===== src/rtl/dut_intf.sv =====
// Byte-stream packet mover: length words on len move that many bytes from din to dout.
// Includes a small FWFT FIFO and a register file for control, status and counters.

module dut_intf_fifo #(
  parameter int DEPTH = 8,
  parameter int WIDTH = 8,
  localparam int CW = $clog2(DEPTH + 1),
  localparam int PW = (DEPTH > 1) ? $clog2(DEPTH) : 1
) (
  input  logic             clk,
  input  logic             rst,
  input  logic [WIDTH-1:0] wr_data,
  input  logic             push,
  input  logic             pop,
  output logic [WIDTH-1:0] rd_data,
  output logic [CW-1:0]    count,
  output logic             full,
  output logic             empty
);
  logic [WIDTH-1:0] mem [DEPTH];
  logic [PW-1:0]    rd_ptr, wr_ptr;
  logic             do_push, do_pop;

  function automatic logic [PW-1:0] nxt(input logic [PW-1:0] p);
    return (p == PW'(DEPTH - 1)) ? '0 : p + PW'(1);
  endfunction

  assign full    = (count == CW'(DEPTH));
  assign empty   = (count == '0);
  assign do_push = push && !full;
  assign do_pop  = pop && !empty;
  assign rd_data = mem[rd_ptr];

  always_ff @(posedge clk or posedge rst) begin
    if (rst) begin
      rd_ptr <= '0;
      wr_ptr <= '0;
      count  <= '0;
    end else begin
      if (do_push) wr_ptr <= nxt(wr_ptr);
      if (do_pop)  rd_ptr <= nxt(rd_ptr);
      case ({do_push, do_pop})
        2'b10:   count <= count + CW'(1);
        2'b01:   count <= count - CW'(1);
        default: count <= count;
      endcase
    end
  end

  always_ff @(posedge clk) begin
    if (do_push) mem[wr_ptr] <= wr_data;
  end
endmodule

// state | meaning
// IDLE  | waiting for a length word (L=0 completes immediately)
// XFER  | moving bytes din->dout until rem reaches 0
module dut_intf #(
  parameter int DIN_DEPTH  = 8,
  parameter int DOUT_DEPTH = 8,
  parameter int LEN_DEPTH  = 2
) (
  input  logic        CLK,
  input  logic        RST_N,
  input  logic [7:0]  din_value,
  input  logic        din_en,
  output logic        din_rdy,
  input  logic        dout_en,
  output logic [7:0]  dout_value,
  output logic        dout_rdy,
  input  logic [7:0]  len_value,
  input  logic        len_en,
  output logic        len_rdy,
  input  logic [7:0]  cfg_address,
  input  logic [31:0] cfg_data_in,
  input  logic        cfg_op,
  input  logic        cfg_en,
  output logic [31:0] cfg_data_out,
  output logic        cfg_rdy
);
  typedef enum logic {IDLE, XFER} state_t;

  localparam int DIN_CW  = $clog2(DIN_DEPTH + 1);
  localparam int DOUT_CW = $clog2(DOUT_DEPTH + 1);
  localparam int LEN_CW  = $clog2(LEN_DEPTH + 1);

  state_t              state;
  logic [7:0]          rem;
  logic [31:0]         byte_cnt, pkt_cnt, scratch, status, rdata;
  logic                enable;
  logic [7:0]          din_head, dout_head, len_head;
  logic [DIN_CW-1:0]   din_cnt;
  logic [DOUT_CW-1:0]  dout_cnt;
  logic [LEN_CW-1:0]   len_cnt;
  logic                din_full, din_empty, dout_full, dout_empty, len_full, len_empty;
  logic                move, len_pop;

  // RST_N is active-high; ready outputs are held low while it is asserted
  assign din_rdy    = !RST_N && !din_full;
  assign len_rdy    = !RST_N && !len_full;
  assign dout_rdy   = !dout_empty;
  assign dout_value = dout_rdy ? dout_head : 8'h00;
  assign cfg_rdy    = !RST_N;

  assign len_pop = (state == IDLE) && enable && !len_empty;
  assign move    = (state == XFER) && enable && !din_empty && !dout_full;

  dut_intf_fifo #(.DEPTH(DIN_DEPTH), .WIDTH(8)) u_din (
    .clk(CLK), .rst(RST_N), .wr_data(din_value), .push(din_en && din_rdy), .pop(move),
    .rd_data(din_head), .count(din_cnt), .full(din_full), .empty(din_empty)
  );

  dut_intf_fifo #(.DEPTH(DOUT_DEPTH), .WIDTH(8)) u_dout (
    .clk(CLK), .rst(RST_N), .wr_data(din_head), .push(move), .pop(dout_en && dout_rdy),
    .rd_data(dout_head), .count(dout_cnt), .full(dout_full), .empty(dout_empty)
  );

  dut_intf_fifo #(.DEPTH(LEN_DEPTH), .WIDTH(8)) u_len (
    .clk(CLK), .rst(RST_N), .wr_data(len_value), .push(len_en && len_rdy), .pop(len_pop),
    .rd_data(len_head), .count(len_cnt), .full(len_full), .empty(len_empty)
  );

  always_ff @(posedge CLK or posedge RST_N) begin
    if (RST_N) begin
      state    <= IDLE;
      rem      <= 8'd0;
      byte_cnt <= 32'd0;
      pkt_cnt  <= 32'd0;
    end else begin
      case (state)
        IDLE: begin
          if (len_pop) begin
            if (len_head == 8'd0) begin
              pkt_cnt <= pkt_cnt + 32'd1;
            end else begin
              rem   <= len_head;
              state <= XFER;
            end
          end
        end
        XFER: begin
          if (move) begin
            rem      <= rem - 8'd1;
            byte_cnt <= byte_cnt + 32'd1;
            if (rem == 8'd1) begin
              pkt_cnt <= pkt_cnt + 32'd1;
              state   <= IDLE;
            end
          end
        end
        default: state <= IDLE;
      endcase
    end
  end

  always_comb begin
    status        = 32'd0;
    status[3:0]   = 4'(din_cnt);
    status[7:4]   = 4'(dout_cnt);
    status[9:8]   = 2'(len_cnt);
    status[16]    = (state == XFER);
  end

  always_comb begin
    rdata = 32'd0;
    case (cfg_address)
      8'h00:   rdata = {31'd0, enable};
      8'h04:   rdata = status;
      8'h08:   rdata = byte_cnt;
      8'h0C:   rdata = pkt_cnt;
      8'h10:   rdata = scratch;
      default: rdata = 32'd0;
    endcase
  end

  // Reads capture pre-increment counter values since rdata uses current registers
  always_ff @(posedge CLK or posedge RST_N) begin
    if (RST_N) begin
      enable       <= 1'b1;
      scratch      <= 32'd0;
      cfg_data_out <= 32'd0;
    end else if (cfg_en) begin
      if (cfg_op) begin
        if (cfg_address == 8'h00) enable  <= cfg_data_in[0];
        if (cfg_address == 8'h10) scratch <= cfg_data_in;
      end else begin
        cfg_data_out <= rdata;
      end
    end
  end
endmodule


===== config.mk =====
export PLATFORM = asap7
export DESIGN_NAME = dut_intf
export DESIGN_NICKNAME = d
export VERILOG_FILES = /design/src/rtl/dut_intf.sv
export SDC_FILE = /design/constraint.sdc
export NUM_CORES = 1
export LEC_CHECK = 0
export BUFFER_PORTS_ARGS = -buffer_cell BUFx2_ASAP7_75t_R
export CAP_MARGIN = 20
export CORE_UTILIZATION = 37
export CORNER = BC
export CTS_BUF_LIST = BUFx8_ASAP7_75t_R
export CTS_CLUSTER_DIAMETER = 20
export DETAILED_ROUTE_END_ITERATION = 7
export PLACE_DENSITY_LB_ADDON = 0.12
export RECOVER_POWER = 25
export SKIP_CTS_REPAIR_TIMING = 1
export SYNTH_ARGS = -nofsm -noshare
export SYNTH_HDL_FRONTEND = slang
export SYNTH_HIERARCHICAL = 1
export SYNTH_MINIMUM_KEEP_SIZE = 0
export SYNTH_SLANG_ARGS = --single-unit

===== constraint.sdc =====
# times in ps, capacitances in fF
create_clock -name CLK -period 670 [get_ports CLK]
set_clock_uncertainty 15 [all_clocks]
set_input_delay 134 -clock CLK [delete_from_list [all_inputs] [get_ports CLK]]
set_output_delay 134 -clock CLK [all_outputs]
set_load 2 [all_outputs]

; Word level (Yosys, flattened, before mapping)
; Memories as Yosys holds them, arrays and structs flattened.
; Cells that the tools add are included.
[op_classes]
eq_ne = 23
bitwise_logic = 2
muxes = 31
reduce_logical = 37
addsub = 15
[ops]
columns = cell, count
row1 = case mux 32 bit (5 select lines), 1
row2 = 2-to-1 mux 32 bit, 4
row3 = adder 32 x 1 -> 32 bit (second input constant), 2
row4 = case mux 32 bit (2 select lines), 1
row5 = 2-to-1 mux 8 bit, 4
row6 = equality test 8 x 4 -> 1 bit (second input constant), 2
row7 = logical AND 1 bit, 16
row8 = zero test 8 bit, 2
row9 = case mux 4 bit (2 select lines), 2
row10 = case mux 8 bit (2 select lines), 1
row11 = adder 3 x 1 -> 3 bit (second input constant), 4
row12 = equality test 3 bit (second input constant), 4
row13 = 2-to-1 mux 1 bit, 12
row14 = 2-to-1 mux 3 bit, 4
row15 = AND reduction 3 bit, 3
row16 = adder 4 x 1 -> 4 bit (second input constant), 2
row17 = equality test 2 bit (second input constant), 4
row18 = equality test 4 bit (second input constant), 2
row19 = equality test 8 x 1 -> 1 bit (second input constant), 1
row20 = equality test 8 x 3 -> 1 bit (second input constant), 1
row21 = equality test 8 x 5 -> 1 bit (second input constant), 1
row22 = zero test 4 bit, 2
row23 = inequality test 2 x 1 -> 1 bit (second input constant), 4
row24 = subtractor 4 x 1 -> 4 bit (second input constant), 2
row25 = other kinds (14), 27
[totals]
output_inout_bits = 44
ff_bits = 162
input_bits = 63
mem_bits_rw = 144
elab_cells = 127
mem_count = 3
[memory_table]
columns = name, depth, word_bits, rd, rd_clocked_by_memory_dff, wr, line
row1 = u_din.mem, 8, 8, 1, 0, 1, 20  ; logic [WIDTH-1:0] mem [DEPTH];
row2 = u_dout.mem, 8, 8, 1, 0, 1, 20
row3 = u_len.mem, 2, 8, 1, 0, 1, 20

; Logic depth before layout (Yosys ltp)
; Gate-level depths: netlist of run 1.
[depth]
word_depth = 7
ltp_mapped = 13
mapped_depth_nobuf = 12

; Hierarchy
; Netlist of run 1, hierarchy kept.
[by_module_without_submodules]
columns = mod, area_each_um2, n_inst, cells_per_inst, seq_area_each_um2
row1 = dut_intf, 104.480, 1, 647, 52.313
row2 = dut_intf_fifo at u_din, 55.885, 1, 447, 22.453
row3 = dut_intf_fifo at u_dout, 55.375, 1, 445, 22.453
row4 = dut_intf_fifo at u_len, 13.895, 1, 104, 6.182

; Worst setup path before layout of run 1
; OpenSTA, ideal clock, no wires.
[synth_path]
kind = input-to-output
from = input RST_N
to = output cfg_rdy
arrival_time_ps = 431.5
setup_slack_ps = 89.5
path_stages = 1
required_ps = 521.0
n_path_buf = 0
path_cell_list = INVx1
[synth_between]
elab_chain_cells = 1
[synth_rtl]
columns = item, line
row1 = from (decl), 64  ; input logic RST_N,
row2 = zero test 1 bit (no line), --
row3 = to (decl), 79  ; output logic cfg_rdy
; Every way passes these cells.

; Final worst setup path of run 1
[layout_path]
from = register u_dout.rd_ptr[0]
to = output dout_value[2]
[layout_between]
elab_chain_cells = 2
[layout_rtl]
columns = item, line
row1 = from (decl), 21  ; logic [PW-1:0] rd_ptr, wr_ptr;
row2 = from (signal assigned), 41  ; if (do_pop) rd_ptr <= nxt(rd_ptr);
row3 = memory read (8 x 8 bit), --
row4 = net dout_head[2], 91  ; logic [7:0] din_head, dout_head, len_head;
row5 = 2-to-1 mux 8 bit, 102  ; assign dout_value = dout_rdy ? dout_head : 8'h00;
row6 = to (decl), 69  ; output logic [7:0] dout_value,
; The timed path passes the listed nets, and every way through them passes these cells.

==> impl_metrics.yaml, run 1 <==
die:
  die_h_um: 26.9
  pin_count: 107
  die_w_um: 26.9
  rows: 91
  start_util_pct: 37.6
  coreArea_um2: 610
  die_area_um2: 724
detailed_routing:
  wl_per_cell_um: 2.41
  via_per_inst: 7.42
  dr.pass1.iters: 4
  ant_nets: 0
  drc: 0
  dr_total_vias: 15300
  drtIter0Drc: 455
  finalWirelength_um: 4980
grt:
  overflow: 0
  grt_first_pass_wirelength_um: 7690
  grt_max_degree: 116
  track_usage_pct: 8.15
  first_global_vias: 13800
min_path:
  hp-class: "flop to flop"
synth:
  synth.avg_cell_area_um2: 0.140
  synth-main-ff-cell: "DFFASRHQNx1"
  yosys_register_bits: 306
  synth_area_leaders: "DFFASRHQNx1 (27%), DFFHQNx1 (18%), NAND2x1 (5.7%)"
  netlist_area_um2: 230
  ys_seq_area_share_pct: 45.0
  netlist_instances: 1643
  yosysTopAreaCellShare_pct: 26.7
  synthArstFlopShare_pct: 52.9
  yosysUniqueCellTypes: 45
  yosysWarnings: 35
  synth_top_cell_by_area: "DFFASRHQNx1"
final_layout:
  n_antenna_cell: 0
  drive_gt1_share_pct: 30.2
  area_growth_pct: 8.86
  finalNetCount: 1919
clock_network:
  clk_latency_ps: 64
  cts_max_path_buffers: 3
  cts_buffers: 39
  cts_tree: "done"
  clk_pin_slew_ps: 12
  cts.sinks: 306
  root_buffer: "BUFx8"
  htreeDepth: 2
timing:
  rsz0062_at_grt: "false"
  drv_slew: 0
  clock.fmax_mhz: 2000
  holdWs_ps: 24.7
  fin_crit_ps: 499
  setup_viol: 0
  setup_tns_ps: 0
  tightest_slew_ps: 254
  hold_viol: 0
  slew_headroom_pct: 20.7
  min_period_over_period_pct: 74.5
worst_setup_path:
  cp.required_ps: 521
  crit_type: "flop to primary output"
  worst_setup_path_start_kind: "flop"
  worstPathArrival_ps: 350
  worstSetupEndpointType: "primary output"
  crit_fanout: 40
placed_design:
  dp_hpwl_um: 3350
  gp_congestion: 0.553
  io_buffers: 106
pwr:
  leakagePower_nw: 135
  worst_ir_drop_vdd_v: 0.00312
  power-per-cell-area_mw_per_mm2: 13100
run_status:
  status: "finished, final reports clean"
flow_run:
  maxCapViolations: 0
-- through the flow --
step | worst slack (ps) | std cells | power [mW] | cell area (um^2) | util [%]
2_1_floorplan | 89.5 | 1801 | 2.58 | 237 | -
3_3_place_gp | 219 | 1994 | 2.68 | 240 | 39.3
5_1_grt | 154 | 2065 | 3.40 | 250 | 41.0
3_5_place_dp | 217 | 1994 | 2.68 | 240 | 39.3
4_1_cts | 169 | 2064 | 3.30 | 250 | 41.0
6_report | 171 | 2065 | 3.28 | 250 | 41.0
-- layout make-up --
type                            instances  area [um^2]
Tie cell                              162         7.09
Sequential cell                       306          103
Inverter                              201         8.86
Clock inverter                         18        0.919
Timing Repair Buffer                  113         8.31
Tap cell                              182         5.31
Clock buffer                           52         9.10
Multi-Input combinational cell       1031          107
Fill cell                            3103          360
-- routing by layer --
layer	vias up	routed length [um]	track usage, %
M1	5815	-	-
M2	8775	2260	21.2
M3	627	2310	15.5
M4	113	292	1.64
M5	0	116	1.70
M6	0	0	0
M7	-	0	0
-- cells in the final DEF, fill, tap and decap left out, types with 16 or more instances in the layout --
| cell | instances |
|---|---|
| OA211x2 | 81 |
| OA21x2 | 102 |
| TIEHIx1 | 162 |
| AOI21x1 | 47 |
| OA22x2 | 31 |
| OAI21x1 | 22 |
| OR5x1 | 16 |
| NAND2x1 | 150 |
| OR4x1 | 36 |
| BUFx2 | 108 |
| AO21x2 | 42 |
| OR2x2 | 28 |
| AND2x2 | 35 |
| AO21x1 | 118 |
| INVx1 | 211 |
| NOR2x1 | 39 |
| AND3x1 | 115 |
| XOR2x2 | 52 |
| OR3x1 | 57 |
| DFFASRHQNx1 | 162 |
| DFFHQNx1 | 144 |
| BUFx8 | 52 |
-- path summary, 6_finish.rpt --
path / start / slack (ps) / depth (start not counted) / end
setup / recovery: u_dout/rd_ptr[0]$_DFFE_PP0P_ / 171 / 7 / dout_value[2]
max in group asynchronous: RST_N / 261 / 4 / scratch[3]$_DFFE_PP0P_
hold / removal: cfg_data_out[18]$_DFFE_PP0P_ / 25 / 1 / cfg_data_out[18]$_DFFE_PP0P_
setup reg to reg: u_dout/count[3]$_DFFE_PP0P_ / 252 / 12 / u_din/count[2]$_DFFE_PP0P_
min in group asynchronous: RST_N / 69 / 2 / u_len/rd_ptr$_DFFE_PP0P_
hold reg to reg: cfg_data_out[18]$_DFFE_PP0P_ / 25 / 1 / cfg_data_out[18]$_DFFE_PP0P_
-- cells by family after synthesis --
| family | Yosys count | synth area share (%) |
|---|---|---|
| AOI/OAI and AO/OA | 456 | 21.4 |
| xor gates and xnor gates | 69 | 4.84 |
| adders and majority gates | 2 | 0.178 |
| buffers and inverters | 302 | 8.30 |
| DFF | 306 | 45.0 |
| other | 4 | 0.0762 |
| and+or+nand+nor | 504 | 20.2 |
-- critical path: stages (launching register included) --
cell and delay (ps):
DFFASRHQNx1 111, BUFx3 60, NAND2x1 10, OA211x2 28
OR3x1 21, OA21x2 13, AND2x2 13, BUFx2 15
-- power by group --
group	internal, mW	total, mW	switching, mW
clock network	0.356	0.616	0.260
registers	1.00	1.25	0.252
logic	0.722	1.41	0.687
total	2.08	3.28	1.20
-- sequential cells by signal (all words and copies together) (netlist names), 3 cells and up --
| signal | flops |
|---|---|
| rem | 8 |
| u_dout/mem | 64 |
| u_din/wr_ptr | 3 |
| pkt_cnt | 32 |
| u_dout/count | 4 |
| u_din/rd_ptr | 3 |
| cfg_data_out | 32 |
| u_len/mem | 16 |
| u_din/count | 4 |
| u_dout/rd_ptr | 3 |
| scratch | 32 |
| byte_cnt | 32 |
| u_dout/wr_ptr | 3 |
| u_din/mem | 64 |
-- synthesized netlist by cell type, types with 3 or more instances --
| library cell | number |
|---|---|
| INVx1 | 198 |
| DFFASRHQNx1 | 162 |
| NAND2x1 | 150 |
| DFFHQNx1 | 144 |
| AO21x1 | 118 |
| AND3x1 | 115 |
| OA21x2 | 102 |
| OA211x2 | 81 |
| OR3x1 | 57 |
| BUFx2 | 52 |
| XOR2x2 | 52 |
| AOI21x1 | 47 |
| AO21x2 | 42 |
| NOR2x1 | 39 |
| OR4x1 | 36 |
| AND2x2 | 35 |
| OA22x2 | 31 |
| OR2x2 | 28 |
| OAI21x1 | 22 |
| BUFx6f | 21 |
| BUFx3 | 18 |
| OR5x1 | 16 |
| AND4x1 | 15 |
| XNOR2x2 | 14 |
| BUFx4f | 6 |
| OAI22x1 | 5 |
| BUFx12f | 4 |
| TIEHIx1 | 4 |
| NAND2x2 | 3 |
| NOR3x1 | 3 |
| XNOR2x1 | 3 |
No activity file was read; power rests on OpenSTA's default activity.
==> inputs of run 2 (changes only) <==
==> constraint.sdc (replaced) <==
# times in ps, capacitances in fF
create_clock -name CLK -period 438 [get_ports CLK]
set_clock_uncertainty 15 [all_clocks]
set_input_delay 87.6 -clock CLK [delete_from_list [all_inputs] [get_ports CLK]]
set_output_delay 87.6 -clock CLK [all_outputs]
set_load 2 [all_outputs]
==> run 2 against run 1 <==
Net effect: core utilization up 0.13 points; cell count is 0.73% higher; cell area is 0.31% higher; worst setup slack lost 110 ps; routed wire length fell by 0.12%; highest routed layer unchanged; combinational power up 59%; total power is 52% higher; clock power rose by 45%; first-iteration DRC count is 14% lower.
==> impl_metrics.yaml, run 2 (synthesized netlist as in run 1, its figures left out) <==
clock_network:
  cts_buffers: 40
  cts_max_path_buffers: 3
  cts_tree: "done"
  clk_pin_slew_ps: 12
  cts.sinks: 306
  clk_latency_ps: 63
  htreeDepth: 2
  root_buffer: "BUFx8"
final_layout:
  finalNetCount: 1935
  n_antenna_cell: 0
  drive_gt1_share_pct: 30.5
  layout_commonest_cell: "INVx1"
  fillers: 3076
  largest_registers: "u_din/mem (64), u_dout/mem (64)"
  design_area_um2: 251
  layout_common_cells: "INVx1 (217), DFFASRHQNx1 (162), TIEHIx1 (162)"
  fin_cells: 2080
  area_growth_pct: 9.21
die:
  rows: 91
  die_area_um2: 724
  coreArea_um2: 610
  die_h_um: 26.9
  pin_count: 107
  die_w_um: 26.9
  start_util_pct: 37.6
worst_setup_path:
  crit_type: "flop to primary output"
  worst_setup_path_start_kind: "flop"
  cp.required_ps: 335
  worstSetupEndpointType: "primary output"
  crit_fanout: 18
  worstPathArrival_ps: 278
detailed_routing:
  dr.pass1.iters: 4
  routed-wl-m4_um: 310
  wl_m2_um: 2240
  dr_total_vias: 15300
  drtIter0Drc: 390
  wl_per_cell_um: 2.39
  drc: 0
  via_per_inst: 7.33
  ant_nets: 0
  finalWirelength_um: 4970
  dr_wl_m3_um: 2280
pwr:
  worst_ir_drop_vdd_v: 0.00455
  power-per-cell-area_mw_per_mm2: 19800
  finalPower_mw: 4.97
  leakagePower_nw: 136
timing:
  min_period_over_period_pct: 86.9
  setup_viol: 0
  hold_viol: 0
  clock.fmax_mhz: 2630
  fin_crit_ps: 380
  slew_headroom_pct: 35.6
  rsz0062_at_grt: "false"
  tightest_slew_ps: 206
  drv_slew: 0
  fin_ws_ps: 57.6
  setup_tns_ps: 0
placed_design:
  placedCellCount: 2010
  pre_cts_ws_ps: 70.8
  placed_cell_area_um2: 242
  dp_hpwl_um: 3470
  gp_congestion: 0.556
  io_buffers: 106
flow_run:
  maxCapViolations: 0
grt:
  overflow: 0
  grt_max_degree: 60
  track_usage_pct: 8.08
  grt_first_pass_wirelength_um: 7600
  first_global_vias: 13700
run_status:
  status: "finished, final reports clean"
min_path:
  hp-class: "input pin to flop"
-- run 2: worst paths after layout --
path,endpoint,cells past startpoint,from,slack (ps)
setup / recovery,dout_value[4],7,u_dout/rd_ptr[1]$_DFFE_PP0P_,58
hold / removal,scratch[14]$_DFFE_PP0P_,2,cfg_data_in[14],23
setup reg to reg,u_din/count[2]$_DFFE_PP0P_,12,u_dout/count[2]$_DFFE_PP0P_,68
hold reg to reg,cfg_data_out[21]$_DFFE_PP0P_,1,cfg_data_out[21]$_DFFE_PP0P_,25
max in group asynchronous,scratch[6]$_DFFE_PP0P_,3,RST_N,171
min in group asynchronous,u_len/rd_ptr$_DFFE_PP0P_,2,RST_N,27
-- run 2: power by group --
part / total (mW) / switching (mW) / internal [mW] / leakage (nW)
Clock: 0.892 / 0.397 / 0.495 / 7.61
Sequential: 1.84 / 0.312 / 1.53 / 40.5
Combinational: 2.24 / 1.12 / 1.12 / 87.7
-- run 2: cell type report --
| class | count | area, um^2 | area share (%) |
|---|---|---|---|
| tie cells | 162 | 7.09 | 2.83 |
| flip-flops and latches | 306 | 103 | 41.2 |
| clock inverters | 23 | 1.08 | 0.430 |
| well taps | 182 | 5.31 | 2.12 |
| multi-input cells | 1031 | 107 | 42.7 |
| inverters | 201 | 8.88 | 3.54 |
| repair buffers | 128 | 9.80 | 3.91 |
| clock buffers | 47 | 8.22 | 3.28 |
-- run 2: per-layer routing --
layer,GRT usage [%],vias to the layer above,share of wire [%]
M2,20.9,8662,45
M5,1.85,0,2.8
M3,15.2,625,46
M6,0,0,0
M4,1.80,123,6.2
M1,-,5846,-
M7,0,-,0
-- run 2: metrics by stage --
step / util, % / hold slack, ps
after global placement: 39.6 / 24.4
after floorplan: - / 23.0
final: 41.1 / 23.1
after CTS: 41.1 / 16.6
after global routing: 41.1 / 18.0
after detailed placement: 39.6 / 24.6
-- run 2: worst max-delay path, cell delays in order (launching register included) --
cell         delay (ps)
DFFASRHQNx1          39
BUFx3                24
INVx1                39
OA211x2              46
AO21x1               17
OA21x2               18
AND2x2               14
BUFx2                15
==> inputs of run 3 (changes only) <==
--- a/config.mk
+++ b/config.mk
@@ -5,6 +5,7 @@
 export SDC_FILE = /design/constraint.sdc
 export NUM_CORES = 1
 export LEC_CHECK = 0
+export ABC_AREA = 1
 export BUFFER_PORTS_ARGS = -buffer_cell BUFx2_ASAP7_75t_R
 export CAP_MARGIN = 20
 export CORE_UTILIZATION = 37
@@ -15,6 +16,7 @@
 export PLACE_DENSITY_LB_ADDON = 0.12
 export RECOVER_POWER = 25
 export SKIP_CTS_REPAIR_TIMING = 1
+export SLEW_MARGIN = 40
 export SYNTH_ARGS = -nofsm -noshare
 export SYNTH_HDL_FRONTEND = slang
 export SYNTH_HIERARCHICAL = 1
==> run 3 against run 2 <==
Net effect: total power decreased by 20%; worst hold slack lost 3.6 ps; combinational power down 25%; die area grew 13%; cell area grew 14%; sequential power decreased by 23%; flip-flop and latch count stayed put.
==> impl_metrics.yaml, run 3 <==
run_status:
  status: "finished, final reports clean"
timing:
  drv_slew: 0
  setup_tns_ps: 0
  setup_viol: 0
  tightest_slew_ps: 239
  rsz0062_at_grt: "false"
  min_period_over_period_pct: 88.3
  fin_crit_ps: 387
  slew_headroom_pct: 25.3
  clock.fmax_mhz: 2590
  hold_viol: 0
clock_network:
  cts_max_path_buffers: 3
  htreeDepth: 2
  cts.sinks: 306
  clk_pin_slew_ps: 12
  cts_tree: "done"
  clk_latency_ps: 64
  cts_buffers: 38
  root_buffer: "BUFx8"
die:
  die_area_um2: 815
  coreArea_um2: 702
  die_h_um: 28.6
  die_w_um: 28.6
  rows: 98
  start_util_pct: 37.2
  pin_count: 107
final_layout:
  fin_cells: 2490
  largest_registers: "u_din/mem (64), u_dout/mem (64)"
  layout_commonest_cell: "INVx1"
  fin_util_pct: 40.7
  area_growth_pct: 9.44
  drive_gt1_share_pct: 21.6
  n_antenna_cell: 0
  layout_common_cells: "INVx1 (349), NAND2x1 (239), NOR2x1 (174)"
  finalNetCount: 2282
synth:
  yosysWarnings: 35
  synth_xor_area_share_pct: 3.75
  yosysUniqueCellTypes: 43
  yosysTopAreaCellShare_pct: 23.5
  synth_area_leaders: "DFFASRHQNx1 (24%), DFFHQNx1 (16%), NAND2x1 (8.0%)"
  netlist_area_um2: 261
  synth.avg_cell_area_um2: 0.132
  synth_common_cells: "INVx1 (335), NAND2x1 (239), NOR2x1 (174)"
  yosys_register_bits: 306
  synthArstFlopShare_pct: 52.9
  synth_top_cell_by_area: "DFFASRHQNx1"
  synth.most_common_cell: "INVx1"
  ys_seq_area_share_pct: 39.6
  synth-main-ff-cell: "DFFASRHQNx1"
  netlist_instances: 1975
  synth_comb_area_leader: "simple AND/OR/NAND/NOR gates"
  synth_compound_area_share_pct: 22.4
  synthSimpleGateAreaFrac_pct: 24.7
  synth_fa_ha_area_share_pct: 0.157
detailed_routing:
  drtIter0Drc: 263
  wl_m2_um: 2610
  ant_nets: 0
  finalWirelength_um: 5410
  dr.pass1.iters: 4
  routed-wl-m4_um: 325
  wl_per_cell_um: 2.17
  drc: 0
  via_per_inst: 6.73
  dr_wl_m3_um: 2350
  dr_total_vias: 16700
worst_setup_path:
  ff2ff_path_depth: 14
  ff2ff_setup_slack_ps: 94
  crit_path_max_incr_delay_ps: 47
  worst_setup_path_start_kind: "flop"
  reg2reg_to: "u_din/count[2]$_DFFE_PP0P_"
  crit_type: "flop to primary output"
  path_cells: "INVx1, BUFx3, OA21x2, OA21x2, OAI21x1, NAND2x1, AND2x2, BUFx2"
  r2r-start: "u_din/count[2]$_DFFE_PP0P_"
  worstSetupEndpointType: "primary output"
  worstPathArrival_ps: 284
  crit_start: "u_dout/rd_ptr[0]$_DFFE_PP0P_"
  cp.required_ps: 335
  cpMostUsedCell: "OA21x2"
  worstSetupEndpoint: "dout_value[1]"
  crit_fanout: 17
  cp_slowest_cell: "INVx1"
flow_run:
  maxCapViolations: 0
min_path:
  hp-class: "input pin to asynchronous set/reset pin"
pwr:
  finalPower_mw: 3.98
  leakagePower_nw: 152
  power-per-cell-area_mw_per_mm2: 13900
  worst_ir_drop_vdd_v: 0.00394
grt:
  overflow: 0
  grt_max_degree: 70
  first_global_vias: 15100
  track_usage_pct: 7.96
  grt_first_pass_wirelength_um: 8390
placed_design:
  placedCellCount: 2421
  io_buffers: 106
  gp_congestion: 0.555
  dp_hpwl_um: 3970
[run 3: changes by cell type in the layout (fill, tap and decap cells not counted), sizes merged, moves of 57 or more]
cell / delta
INV: +143
NOR2: +145
OR3: -57
NAND2: +115
OAI21: +139
OA211: -81
AO21: -78
[run 3: worst max-delay path: cells and delay by family, from the launching register on]
family | cells | cell delay (ps)
AND/OR/NAND/NOR | 2 | 31
AO/OA/AOI/OAI | 3 | 45
flip-flops | 1 | 43
buffers and inverters | 3 | 98
[run 3: worst min path at each step]
stage	from	end	slack, ps	depth (start not counted)
5_1_grt	RST_N	u_len/count[0]$_DFFE_PP0P_	15	2
2_1_floorplan	cfg_data_out[13]$_DFFE_PP0P_	cfg_data_out[13]$_DFFE_PP0P_	23	1
4_1_cts	RST_N	u_len/count[0]$_DFFE_PP0P_	16	2
3_5_place_dp	cfg_data_out[28]$_DFFE_PP0P_	cfg_data_out[28]$_DFFE_PP0P_	25	1
6_report	RST_N	u_len/count[0]$_DFFE_PP0P_	19	2
3_3_place_gp	cfg_data_out[28]$_DFFE_PP0P_	cfg_data_out[28]$_DFFE_PP0P_	25	1
[run 3: routing by layer]
layer  vias to the layer above  share of wire [%]  track usage (%)
M3                         555                 43             14.0
M4                         127                6.0             1.86
M7                           -                  0                0
M5                           0                2.5             1.52
M6                           0                  0                0
M1                        6569                  -                -
M2                        9498                 48             21.9
[run 3: power by group]
part           leakage, nW  internal, mW  switching (mW)  total, mW
Combinational          104         0.700           0.979       1.68
Sequential            39.7          1.26           0.151       1.42
Clock                 7.54         0.486           0.400      0.886
Total                  152          2.45            1.53       3.98
[run 3: stage by stage]
stage          worst slack (ps)  cell area [um^2]  hold WS [ps]
6_report                   51.4               285          19.5
5_1_grt                    35.7               285          14.6
4_1_cts                    44.5               285          15.9
3_5_place_dp               97.0               276          24.6
3_3_place_gp               99.7               276          24.8
2_1_floorplan              96.1               268          23.3
[run 3: cells by family (layout without fill, tap and decap cells)]
| family | count (synthesis) | count (layout) |
|---|---|---|
| flops | 306 | 306 |
| fa+ha+maj | 2 | 2 |
| other cells | 4 | 162 |
| buf+inv | 434 | 545 |
| compound gates | 523 | 523 |
| simple gates | 646 | 646 |
| xor+xnor | 60 | 60 |
[run 3: layout make-up]
| type | instances | area (um^2) |
|---|---|---|
| Timing Repair Buffer | 132 | 10.3 |
| Clock buffer | 46 | 8.05 |
| Fill cell | 3610 | 416 |
| Inverter | 346 | 15.5 |
| Sequential cell | 306 | 103 |
| Tap cell | 246 | 7.17 |
| Multi-Input combinational cell | 1231 | 133 |
| Tie cell | 162 | 7.09 |
| Clock inverter | 21 | 1.09 |
